<file path="config.mk">
export PLATFORM = ihp-sg13g2
export DESIGN_NAME = maze_port_arbiter
export DESIGN_NICKNAME = d
export VERILOG_FILES = /design/src/rtl/maze_port_arbiter.sv
export SDC_FILE = /design/constraint.sdc
export NUM_CORES = 1
export LEC_CHECK = 0
export BUFFER_PORTS_ARGS = -buffer_cell sg13g2_buf_2
export CAP_MARGIN = 20
export CORE_UTILIZATION = 45
export CTS_CLUSTER_SIZE = 7
export DETAILED_ROUTE_END_ITERATION = 7
export PLACE_DENSITY = 0.77
export SYNTH_ARGS = -nofsm -noshare
export SYNTH_HDL_FRONTEND = slang
export SYNTH_SLANG_ARGS = --single-unit
</file>
<file path="constraint.sdc">
create_clock -name clk -period 0.8 [get_ports clk]
set_input_delay 0 -clock clk [delete_from_list [all_inputs] [get_ports clk]]
set_output_delay 0 -clock clk [all_outputs]
set_load 0.05 [all_outputs]
</file>
<file path="src/rtl/maze_port_arbiter.sv">
// Round-robin arbiter sharing one maze memory port between two solver engines.
// One access per cycle, reads answered on the owning port three cycles after grant.
module maze_port_arbiter #(
  parameter int maze_width = 6,
  parameter int maze_size  = 64
) (
  input  logic                  clk,
  input  logic                  rst,
  input  logic                  req0_valid,
  input  logic                  req0_we,
  input  logic [maze_width-1:0] req0_row,
  input  logic [maze_width-1:0] req0_col,
  input  logic                  req1_valid,
  input  logic                  req1_we,
  input  logic [maze_width-1:0] req1_row,
  input  logic [maze_width-1:0] req1_col,
  output logic                  req0_gnt,
  output logic                  req1_gnt,
  output logic                  rsp0_valid,
  output logic                  rsp0_data,
  output logic                  rsp1_valid,
  output logic                  rsp1_data,
  output logic [maze_width-1:0] row,
  output logic [maze_width-1:0] col,
  output logic                  maze_oe,
  output logic                  maze_we,
  input  logic                  maze_in
);

  logic                  last_q, last_d;
  logic [maze_width-1:0] row_q, row_d, col_q, col_d;
  logic                  oe_q, oe_d, we_q, we_d;
  logic                  s1_rd_q, s1_rd_d, s1_ill_q, s1_ill_d, s1_port_q, s1_port_d;
  logic                  s2_rd_q, s2_rd_d, s2_ill_q, s2_ill_d, s2_port_q, s2_port_d;
  logic                  rsp0_valid_q, rsp0_valid_d, rsp0_data_q, rsp0_data_d;
  logic                  rsp1_valid_q, rsp1_valid_d, rsp1_data_q, rsp1_data_d;

  logic                  gnt0_s, gnt1_s, any_gnt_s, legal_s, sel_we_s, rsp_data_s;
  logic [maze_width-1:0] sel_row_s, sel_col_s;

  // Grant decision: contention goes to the port that was not granted last.
  always_comb begin
    gnt0_s = 1'b0;
    gnt1_s = 1'b0;
    if (rst) begin
      gnt0_s = 1'b0;
      gnt1_s = 1'b0;
    end else if (req0_valid && req1_valid) begin
      gnt0_s = last_q;
      gnt1_s = ~last_q;
    end else begin
      gnt0_s = req0_valid;
      gnt1_s = req1_valid;
    end
  end

  // Next-state for the command, tag pipeline and response registers.
  always_comb begin
    any_gnt_s = gnt0_s | gnt1_s;
    sel_we_s  = gnt1_s ? req1_we  : req0_we;
    sel_row_s = gnt1_s ? req1_row : req0_row;
    sel_col_s = gnt1_s ? req1_col : req0_col;
    legal_s   = (int'(sel_row_s) < maze_size) && (int'(sel_col_s) < maze_size);

    last_d = last_q;
    if (gnt1_s) begin
      last_d = 1'b1;
    end else if (gnt0_s) begin
      last_d = 1'b0;
    end else begin
      last_d = last_q;
    end

    // Out-of-range coordinates never reach the pins; the select lines simply hold.
    row_d = row_q;
    col_d = col_q;
    oe_d  = 1'b0;
    we_d  = 1'b0;
    if (any_gnt_s && legal_s) begin
      row_d = sel_row_s;
      col_d = sel_col_s;
      oe_d  = ~sel_we_s;
      we_d  = sel_we_s;
    end else begin
      row_d = row_q;
      col_d = col_q;
    end

    s1_rd_d   = any_gnt_s & ~sel_we_s;
    s1_ill_d  = ~legal_s;
    s1_port_d = gnt1_s;
    s2_rd_d   = s1_rd_q;
    s2_ill_d  = s1_ill_q;
    s2_port_d = s1_port_q;

    rsp_data_s   = s2_ill_q ? 1'b1 : maze_in;
    rsp0_valid_d = s2_rd_q & ~s2_port_q;
    rsp1_valid_d = s2_rd_q & s2_port_q;
    rsp0_data_d  = rsp0_valid_d ? rsp_data_s : rsp0_data_q;
    rsp1_data_d  = rsp1_valid_d ? rsp_data_s : rsp1_data_q;
  end

  // State registers; reset discards every access still in flight.
  always_ff @(posedge clk) begin
    if (rst) begin
      last_q       <= 1'b1;
      row_q        <= '0;
      col_q        <= '0;
      oe_q         <= 1'b0;
      we_q         <= 1'b0;
      s1_rd_q      <= 1'b0;
      s1_ill_q     <= 1'b0;
      s1_port_q    <= 1'b0;
      s2_rd_q      <= 1'b0;
      s2_ill_q     <= 1'b0;
      s2_port_q    <= 1'b0;
      rsp0_valid_q <= 1'b0;
      rsp0_data_q  <= 1'b0;
      rsp1_valid_q <= 1'b0;
      rsp1_data_q  <= 1'b0;
    end else begin
      last_q       <= last_d;
      row_q        <= row_d;
      col_q        <= col_d;
      oe_q         <= oe_d;
      we_q         <= we_d;
      s1_rd_q      <= s1_rd_d;
      s1_ill_q     <= s1_ill_d;
      s1_port_q    <= s1_port_d;
      s2_rd_q      <= s2_rd_d;
      s2_ill_q     <= s2_ill_d;
      s2_port_q    <= s2_port_d;
      rsp0_valid_q <= rsp0_valid_d;
      rsp0_data_q  <= rsp0_data_d;
      rsp1_valid_q <= rsp1_valid_d;
      rsp1_data_q  <= rsp1_data_d;
    end
  end

  assign req0_gnt   = gnt0_s;
  assign req1_gnt   = gnt1_s;
  assign row        = row_q;
  assign col        = col_q;
  assign maze_oe    = oe_q;
  assign maze_we    = we_q;
  assign rsp0_valid = rsp0_valid_q;
  assign rsp0_data  = rsp0_data_q;
  assign rsp1_valid = rsp1_valid_q;
  assign rsp1_data  = rsp1_data_q;

endmodule
</file>
=== Yosys cells after proc, flatten, opt, wreduce, memory -nomap -nowiden ===
Cells that the tools add are included.

* Bits in registers: 23
* Bits of input ports: 31
* Logic and storage cells: 31

* Muxes and demuxes: 7
* Bitwise operators: 8
* Reductions and logical operators: 3

{| class="wikitable"
|+ Operators by type and width
! kind !! count
|-
| two-way mux 6 bit || 2
|-
| two-way mux 1 bit || 5
|-
| NOT 1 bit || 4
|-
| OR reduction 2 bit || 2
|-
| AND 1 bit || 3
|-
| logical AND 1 bit || 1
|-
| OR 1 bit || 1
|}

=== Longest topological paths before layout ===
Gate-level depths: netlist of the first run.

* Word-level depth: 6
* Mapped depth: 5
* Mapped depth without buffers: 3

=== Worst setup path before layout of the first run ===
No wires, ideal clock.

* Path type: register to register
* Start point: reg last_q
* End point: reg col_q[2], in the netlist col[2]
* Data arrival time: 0.623 ns
* Data required time: 0.684 ns
* Slack: 0.061 ns
* Cell stages (with the launch flop): 5
* Period minus slack after synthesis: 0.739 ns
* Cell sequence: dfrbpq_1 > nand2_2 > buf_4 > a221oi_1 > or3_1

* Cells in the longest elaborated chain, start to end: 4

{| class="wikitable"
|+ Ends and longest elaborated chain
! element !! RTL line !! source
|-
| start: declaration || 30 || <nowiki>logic last_q, last_d;</nowiki>
|-
| start signal: assignment || 122 || <nowiki>last_q <= last_d;</nowiki>
|-
| NOT 1 bit || 50 || <nowiki>gnt1_s = ~last_q;</nowiki>
|-
| two-way mux 1 bit || 48 || <nowiki>end else if (req0_valid && req1_valid) begin</nowiki>
|-
| two-way mux 1 bit || 45 || <nowiki>if (rst) begin</nowiki>
|-
| two-way mux 6 bit or OR 1 bit (tied branches) || 62, 59 ||
|-
| end signal: assignment || 124 || <nowiki>col_q <= col_d;</nowiki>
|-
| end: declaration || 31 || <nowiki>logic [maze_width-1:0] row_q, row_d, col_q, col_d;</nowiki>
|}

Parallel ways exist; a longest one is shown, timed or not.
A chain may end at the register's enable or synchronous reset.

=== Worst setup path after layout of the first run ===
* Start point: reg last_q
* End point: reg col_q[5], in the netlist col[5]

Same word-level chain as after synthesis.

==> impl_metrics.yaml, run 1 <==
run_status:
  status: "finished clean"
synthesis:
  syn-instance-count: 124
  synth_xor_area_frac: 0
  synthSimpleGateAreaFrac: 0.295
  ys_types: 21
  synth_comb_area_leader: "simple AND/OR/NAND/NOR gates"
  synth_top_cell_by_area: "dfrbpq_1"
  post-synth-top-count-cell: "dfrbpq_1"
  yosysSeqAreaShare: 0.495
  ys_ff_latch: 23
  syn_area_per_cell_um2: 18.3
  synthTopCellsByArea: "dfrbpq_1, a221oi_1, and3_1"
  synth_warnings: 1
  synthTopCellsByCount: "dfrbpq_1, and2_1, and3_1, a221oi_1"
  synth_compound_area_frac: 0.116
  netlist_area_um2: 2280
  ys.flop_type: "dfrbpq_1"
  synth.area.mux_share: 0
  yosysTopAreaCellShare: 0.495
die:
  dieArea_um2: 11300
  io_pins: 51
  rows: 18
  fp.coreArea_um2: 4800
  die_x_um: 106
  taps: 0
  initial_core_util: 0.474
  die_h_um: 106
worst_setup_path:
  setup.worst_path.start_class: "flip-flop"
  cp_max_fo: 8
  cp.required_ns: 0.87
  r2r_slack_ns: 0.002
  critPathKind: "flip-flop to flip-flop"
  critPathArrivalTime_ns: 0.87
  end_kind: "flip-flop"
sta:
  tightest_slew_ns: 0.151
  finalSetupViolations: 0
  hold_viol_final: 0
  drv_fanout: 0
  grt_setup_unrepaired: "yes"
  skew_ns: 0.00408
  final_max_slew_viol_count: 0
  post-route-min-period_ns: 0.798
  maxSlewHeadroom: 0.940
  fmax_mhz: 1250
  finalCritPeriodShare: 0.997
detailed_routing:
  ant_nets: 0
  via_count: 1126
  drc: 0
  via_per_inst: 5.26
  wl_per_cell_um: 22.7
  drt_wl_total_mm: 4.87
  drtIter0Drc: 96
  dr.pass1.iters: 4
cells_and_area:
  final_area_um2: 3030
  drive_gt1_frac: 0.318
  final_cells: 214
  n_antenna_cell: 0
  fin_util: 0.632
  area.growth.synth_to_final_pct: 33.3
  multiInputGateArea_um2: 943
  fill_cells: 270
  seq_area_um2: 1130
  layout.nets: 246
placement:
  place_congestion: 0.514
  io_buffers: 50
  dp.cells: 204
  placed_area_um2: 2850
  hpwl_mm: 3.97
clock_tree:
  clkTransAtPathRegs_ns: 0.05
  clock_sinks: 23
  cts_tree: "built"
  clockRootBuffer: "buf_4"
  clk-insertion-delay-late_ns: 0.19
  cts_made_buffers: 5
  htree_levels: 2
  clk_path_buf_depth: 2
pwr:
  peakVddDrop_mv: 17.3
  leakage_nw: 127
  p_per_area_nw_per_um2: 842
min_path:
  hp-class: "primary input to flip-flop"
grt:
  grt_max_degree: 9
  grt_overflow: 0
  grt_use_total: 0.0620
  grt_pass1_wl_mm: 7.42
  grt_pass1_vias: 1182
  antenna_found_initial: 0
job:
  drv_cap: 0
==> critical path, cell delays in order (launching register included) <==
cell and delay [ns]:
dfrbpq_2 0.19, nand2_2 0.10, buf_4 0.12, a221oi_1 0.16, or3_1 0.11
==> kinds of logic after synthesis <==
group | Yosys count
other | 1
AOI/OAI and AO/OA | 21
buffers and inverters | 16
and+or+nand+nor | 63
DFF | 23
==> through the flow <==
step	hold slack (ns)	total power [mW]	setup slack, ns	setup TNS, ns
final	0.00847	2.55	0.00213	0
after global placement	0.182	2.06	-0.00120	-0.00212
after detailed placement	0.189	2.07	-0.0415	-0.226
after global routing	0.00843	2.66	-0.0608	-0.655
after floorplan	0.0738	1.95	0.0614	0
after CTS	0.00107	2.56	-0.0121	-0.0234
==> routing by layer <==
| metal | vias to the layer above | wire (um) | GRT usage |
|---|---|---|---|
| Metal1 | 618 | - | - |
| Metal2 | 469 | 2880 | 0.176 |
| Metal3 | 37 | 1830 | 0.0841 |
| Metal4 | 2 | 141 | 0 |
| Metal5 | - | 15 | 0 |
==> path summary, 6_finish.rpt <==
kind / cells past startpoint / endpoint / startpoint
worst max-delay path: 4 / col[5]$_SDFFE_PP0P_ / last_q$_SDFFE_PP1P_
worst min-delay path: 3 / rsp1_data$_SDFFE_PP0P_ / maze_in
worst max register to register: 4 / col[5]$_SDFFE_PP0P_ / last_q$_SDFFE_PP1P_
worst min register to register: 1 / s2_port_q$_SDFF_PP0_ / s1_port_q$_SDFF_PP0_
==> power by group <==
group          switching, mW  internal (mW)
Combinational          0.249          0.174
Sequential            0.0221           1.64
Clock                  0.237          0.234
==> flip-flops by register name, indices dropped and copies added (netlist names) <==
register	cells
maze_we	1
rsp0_data	1
s2_port_q	1
s1_port_q	1
rsp0_valid	1
row	6
rsp1_valid	1
maze_oe	1
s1_rd_q	1
last_q	1
s2_rd_q	1
col	6
rsp1_data	1
==> layout by cell type, fill, tap and decap left out <==
cell type,synthesis,final
a21oi_2,0,1
nor2b_2,1,1
a21o_1,1,1
dlygate4sd3_1,0,1
a221oi_1,13,13
buf_4,1,8
and2_2,0,1
nand3_1,3,3
nand2b_1,12,12
and3_1,14,14
buf_2,3,53
dfrbpq_1,23,22
nor2b_1,2,2
nand2_2,1,1
a21oi_1,4,3
tiehi,1,23
buf_8,3,2
nor3_1,3,3
and2_1,15,14
buf_1,2,13
o21ai_1,3,3
or3_1,12,12
inv_1,6,7
dfrbpq_2,0,1
==> cell type report <==
class	instances	share of cell area
clock buffer	5	0.0239
multi-input combinational	84	0.311
sequential	23	0.372
clock inverter	1	0.00180
timing repair buffer	72	0.225
inverter	6	0.0108
tie	23	0.0551
==> repair_timing <==
action	4_1_cts	5_1_grt
setup endpoints to repair	10	16
cloned	0	0
resized for setup	5	8
setup buffers	3	1
pin swaps	1	6
hold endpoints to repair	1	0
hold buffers	1	0
No activity file was read; power rests on OpenSTA's default activity.
==> run 2, diff against run 1 <==
--- a/config.mk
+++ b/config.mk
@@ -10,6 +10,7 @@
 export CORE_UTILIZATION = 45
 export CTS_CLUSTER_SIZE = 7
 export DETAILED_ROUTE_END_ITERATION = 7
+export HOLD_SLACK_MARGIN = 0.12
 export PLACE_DENSITY = 0.77
 export SYNTH_ARGS = -nofsm -noshare
 export SYNTH_HDL_FRONTEND = slang
==> impl_metrics.yaml, run 2 (same netlist as run 1, synthesis figures left out) <==
run_status:
  status: "finished, violations left"
  violations: "setup timing"
clock_tree:
  cts_made_buffers: 5
  clockRootBuffer: "buf_4"
  clkTransAtPathRegs_ns: 0.04
  htree_levels: 2
  clock_sinks: 23
  cts_tree: "built"
  postCtsHoldBufs: 29
  clk-insertion-delay-late_ns: 0.19
  clk_path_buf_depth: 2
sta:
  drv_fanout: 0
  tightest_slew_ns: 0.159
  post-route-min-period_ns: 0.820
  hold_slack_ns: 0.0729
  fmax_mhz: 1220
  grt_setup_unrepaired: "yes"
  finalCritPeriodShare: 1.03
  finalSetupViolations: 12
  hold_viol_final: 0
  skew_ns: 0.00377
  maxSlewHeadroom: 0.937
  layout_setup_ws_ns: -0.0201
  final_max_slew_viol_count: 0
grt:
  grt_use_total: 0.0698
  grt_max_degree: 9
  grt_pass1_wl_mm: 8.36
  grt_pass1_vias: 1292
  grt_overflow: 0
  antenna_found_initial: 0
die:
  initial_core_util: 0.474
  io_pins: 51
  fp.coreArea_um2: 4800
  dieArea_um2: 11300
  die_h_um: 106
  die_x_um: 106
  rows: 18
  taps: 0
placement:
  hpwl_mm: 3.97
  io_buffers: 50
  place_congestion: 0.514
cells_and_area:
  drive_gt1_frac: 0.282
  n_antenna_cell: 0
  layout_commonest_cell: "buf_2"
  area.growth.synth_to_final_pct: 53.4
  mostFrequentLayoutCells: "buf_2, dlygate4sd3_1, tiehi"
  layout.nets: 273
worst_setup_path:
  critPathKind: "flip-flop to flip-flop"
  cp.required_ns: 0.88
  cp_max_fo: 6
  end_kind: "flip-flop"
  critPathArrivalTime_ns: 0.90
  setup.worst_path.start_class: "flip-flop"
pwr:
  peakVddDrop_mv: 5.20
  leakage_nw: 114
  power_mw: 2.65
  p_per_area_nw_per_um2: 759
detailed_routing:
  wl_per_cell_um: 23.3
  ant_nets: 0
  via_per_inst: 5.47
  dr.pass1.iters: 4
  wl_metal3_mm: 2.00
  drtIter0Drc: 104
  wl_metal4_um: 237
  via_count: 1318
  drt_wl_total_mm: 5.61
  drc: 0
  wl_metal2_mm: 3.37
job:
  drv_cap: 0
min_path:
  hp-class: "primary input to flip-flop"
## run 2: metrics by stage
stage	setup WS, ns	TNS [ns]	area [um2]	util	instances
final	-0.0201	-0.121	3490	0.727	241
after CTS	-0.0121	-0.0234	3450	0.719	242
after detailed placement	-0.0415	-0.226	2850	0.594	204
after global placement	-0.00120	-0.00212	2850	0.594	204
after global routing	-0.0975	-0.937	3490	0.727	241
after floorplan	0.0614	0	2430	-	146
## run 2: final timing paths
path                  startpoint                  end  slack (ns)  depth (start not counted)
max reg2reg  last_q$_SDFFE_PP1P_   maze_oe$_SDFF_PP0_       -0.02                          5
max          last_q$_SDFFE_PP1P_   maze_oe$_SDFF_PP0_       -0.02                          5
min                   req1_valid  last_q$_SDFFE_PP1P_        0.07                          3
min reg2reg   s1_rd_q$_SDFF_PP0_   s2_rd_q$_SDFF_PP0_        0.27                          1
## run 2: final cells by class
| class | count | area [um2] |
|---|---|---|
| timing repair buffer | 99 | 1140 |
| clock inverter | 1 | 5.44 |
| sequential | 23 | 1130 |
| clock buffer | 5 | 72.6 |
| fill | 213 | 1310 |
| tie | 23 | 167 |
| inverter | 6 | 32.7 |
| multi-input combinational | 84 | 943 |
## run 2: layer usage
metal	up-vias	GRT usage	part of all wire
Metal5	-	0	0
Metal4	0	0	0.042
Metal3	55	0.0870	0.36
Metal2	590	0.208	0.60
Metal1	673	-	-
## run 2: critical path, stage by stage, from the launching register on
cell and delay, ns:
dfrbpq_2 0.19, nand2_2 0.11, buf_8 0.11, a21o_1 0.12, buf_1 0.08, and3_1 0.08
## run 2: power by group
group / switching [mW] / internal [mW] / total, mW
logic: 0.271 / 0.249 / 0.520
registers: 0.0232 / 1.64 / 1.66
clock network: 0.235 / 0.234 / 0.469
## run 2: repair_timing
action | 4_1_cts | 5_1_grt
cloned | 0 | 0
setup endpoints to repair | 10 | 17
gates resized for setup | 5 | 9
endpoints found under the hold margin | 18 | 1
setup buffers | 3 | 1
pin swaps | 1 | 6
==> run 3, diff against run 2 <==
--- a/config.mk
+++ b/config.mk
@@ -5,13 +5,15 @@
 export SDC_FILE = /design/constraint.sdc
 export NUM_CORES = 1
 export LEC_CHECK = 0
+export ABC_CLOCK_PERIOD_IN_PS = 900
 export BUFFER_PORTS_ARGS = -buffer_cell sg13g2_buf_2
 export CAP_MARGIN = 20
-export CORE_UTILIZATION = 45
+export CORE_UTILIZATION = 50
 export CTS_CLUSTER_SIZE = 7
 export DETAILED_ROUTE_END_ITERATION = 7
 export HOLD_SLACK_MARGIN = 0.12
-export PLACE_DENSITY = 0.77
+export PLACE_DENSITY = 0.81
+export SKIP_LAST_GASP = 1
 export SYNTH_ARGS = -nofsm -noshare
 export SYNTH_HDL_FRONTEND = slang
 export SYNTH_SLANG_ARGS = --single-unit
==> constraint.sdc (replaced) <==
create_clock -name clk -period 0.9 [get_ports clk]
set_input_delay 0 -clock clk [delete_from_list [all_inputs] [get_ports clk]]
set_output_delay 0 -clock clk [all_outputs]
set_load 0.05 [all_outputs]
==> impl_metrics.yaml, run 3 (same netlist as run 1, synthesis figures left out) <==
detailed_routing:
  dr.pass1.iters: 4
  via_per_inst: 5.31
  wl_per_cell_um: 22.7
  drc: 0
  drtIter0Drc: 153
  via_count: 1280
  ant_nets: 0
  drt_wl_total_mm: 5.47
sta:
  hold_viol_final: 1
  skew_ns: 0.0144
  hold_slack_ns: -0.0165
  tightest_slew_ns: 0.168
  finalCritPeriodShare: 0.976
  post-route-min-period_ns: 0.879
  fmax_mhz: 1140
  maxSlewHeadroom: 0.933
  setup_tns_ns: 0
  drv_fanout: 0
  final_max_slew_viol_count: 0
  finalSetupViolations: 0
grt:
  grt_overflow: 0
  grt_use_total: 0.0743
  grt_pass1_wl_mm: 8.52
  grt_pass1_vias: 1314
  antenna_found_initial: 0
  grt_max_degree: 9
clock_tree:
  clk_path_buf_depth: 2
  clk-insertion-delay-late_ns: 0.21
  htree_levels: 2
  cts_tree: "built"
  cts_made_buffers: 5
  clkTransAtPathRegs_ns: 0.07
  clock_sinks: 23
  postCtsHoldBufs: 31
  clockRootBuffer: "buf_2"
worst_setup_path:
  critPathArrivalTime_ns: 0.97
  critPathKind: "flip-flop to flip-flop"
  cp_max_fo: 8
  cp.required_ns: 0.99
  end_kind: "flip-flop"
  setup.worst_path.start_class: "flip-flop"
cells_and_area:
  drive_gt1_frac: 0.245
  layout_commonest_cell: "buf_2"
  layout.nets: 273
  seq_area_um2: 1130
  n_antenna_cell: 0
  mostFrequentLayoutCells: "buf_2, dlygate4sd3_1, dfrbpq_1, tiehi, buf_1"
  area.growth.synth_to_final_pct: 50.4
  fill_cells: 170
  multiInputGateArea_um2: 936
die:
  rows: 17
  io_pins: 51
  taps: 0
  dieArea_um2: 10500
  die_x_um: 102
  die_h_um: 102
  fp.coreArea_um2: 4290
  initial_core_util: 0.531
placement:
  place_congestion: 0.564
  hpwl_mm: 3.90
  io_buffers: 50
pwr:
  power_mw: 2.24
  leakage_nw: 83.9
  peakVddDrop_mv: 7.23
  p_per_area_nw_per_um2: 654
run_status:
  violations: "hold timing"
  status: "finished, violations left"
job:
  drv_cap: 0
min_path:
  hp-class: "primary input to flip-flop"
[run 3: changes by cell type in the layout (fill, tap and decap cells not counted), sizes merged]
cell	previous run	this run
dlygate4sd3	29	31
buf	75	73
[run 3: cell type report]
class / count / share of cell area
Clock buffer: 5 / 0.0133
Clock inverter: 1 / 0.00159
Inverter: 6 / 0.00954
Multi-Input combinational cell: 84 / 0.274
Sequential cell: 23 / 0.329
Tie cell: 23 / 0.0488
Timing Repair Buffer: 99 / 0.324
[run 3: path summary, 6_finish.rpt]
path                                           from             endpoint  slack (ns)  depth (start not counted)
worst max register to register  last_q$_SDFFE_PP1P_  col[5]$_SDFFE_PP0P_        0.02                          4
worst min-delay path                     req0_valid  last_q$_SDFFE_PP1P_       -0.02                          2
worst max-delay path            last_q$_SDFFE_PP1P_  col[5]$_SDFFE_PP0P_        0.02                          4
worst min register to register   s1_rd_q$_SDFF_PP0_   s2_rd_q$_SDFF_PP0_        0.27                          1
[run 3: critical path, stage by stage, from the launching register on]
cell and delay [ns]:
dfrbpq_1 0.20, nand2_2 0.12, buf_1 0.18, a221oi_1 0.17, or3_1 0.10
[run 3: per-layer routing]
| metal | vias up | GRT usage | routed length, um |
|---|---|---|---|
| Metal5 | - | 0 | 0 |
| Metal3 | 46 | 0.105 | 2150 |
| Metal2 | 563 | 0.206 | 3020 |
| Metal1 | 671 | - | - |
| Metal4 | 0 | 0 | 298 |
[run 3: report_power, final]
group / switching, mW / total [mW] / internal, mW
sequential: 0.0198 / 1.47 / 1.45
clock: 0.213 / 0.328 / 0.115
combinational: 0.235 / 0.445 / 0.211
[run 3: through the flow]
step | util | cells | setup slack (ns) | cell area [um2] | hold slack (ns)
2_1_floorplan | - | 146 | 0.161 | 2430 | 0.0738
3_3_place_gp | 0.664 | 202 | 0.0998 | 2850 | 0.178
3_5_place_dp | 0.664 | 202 | 0.0303 | 2850 | 0.184
4_1_cts | 0.794 | 239 | 0.00393 | 3410 | -0.0280
5_1_grt | 0.798 | 241 | -0.0128 | 3420 | -0.0187
6_report | 0.798 | 241 | 0.0215 | 3420 | -0.0165
[run 3: repair_timing]
item	CTS	global route
setup buffers	0	2
gates resized for setup	0	1
endpoints found under the hold margin	19	2
endpoints found under the setup margin	0	10
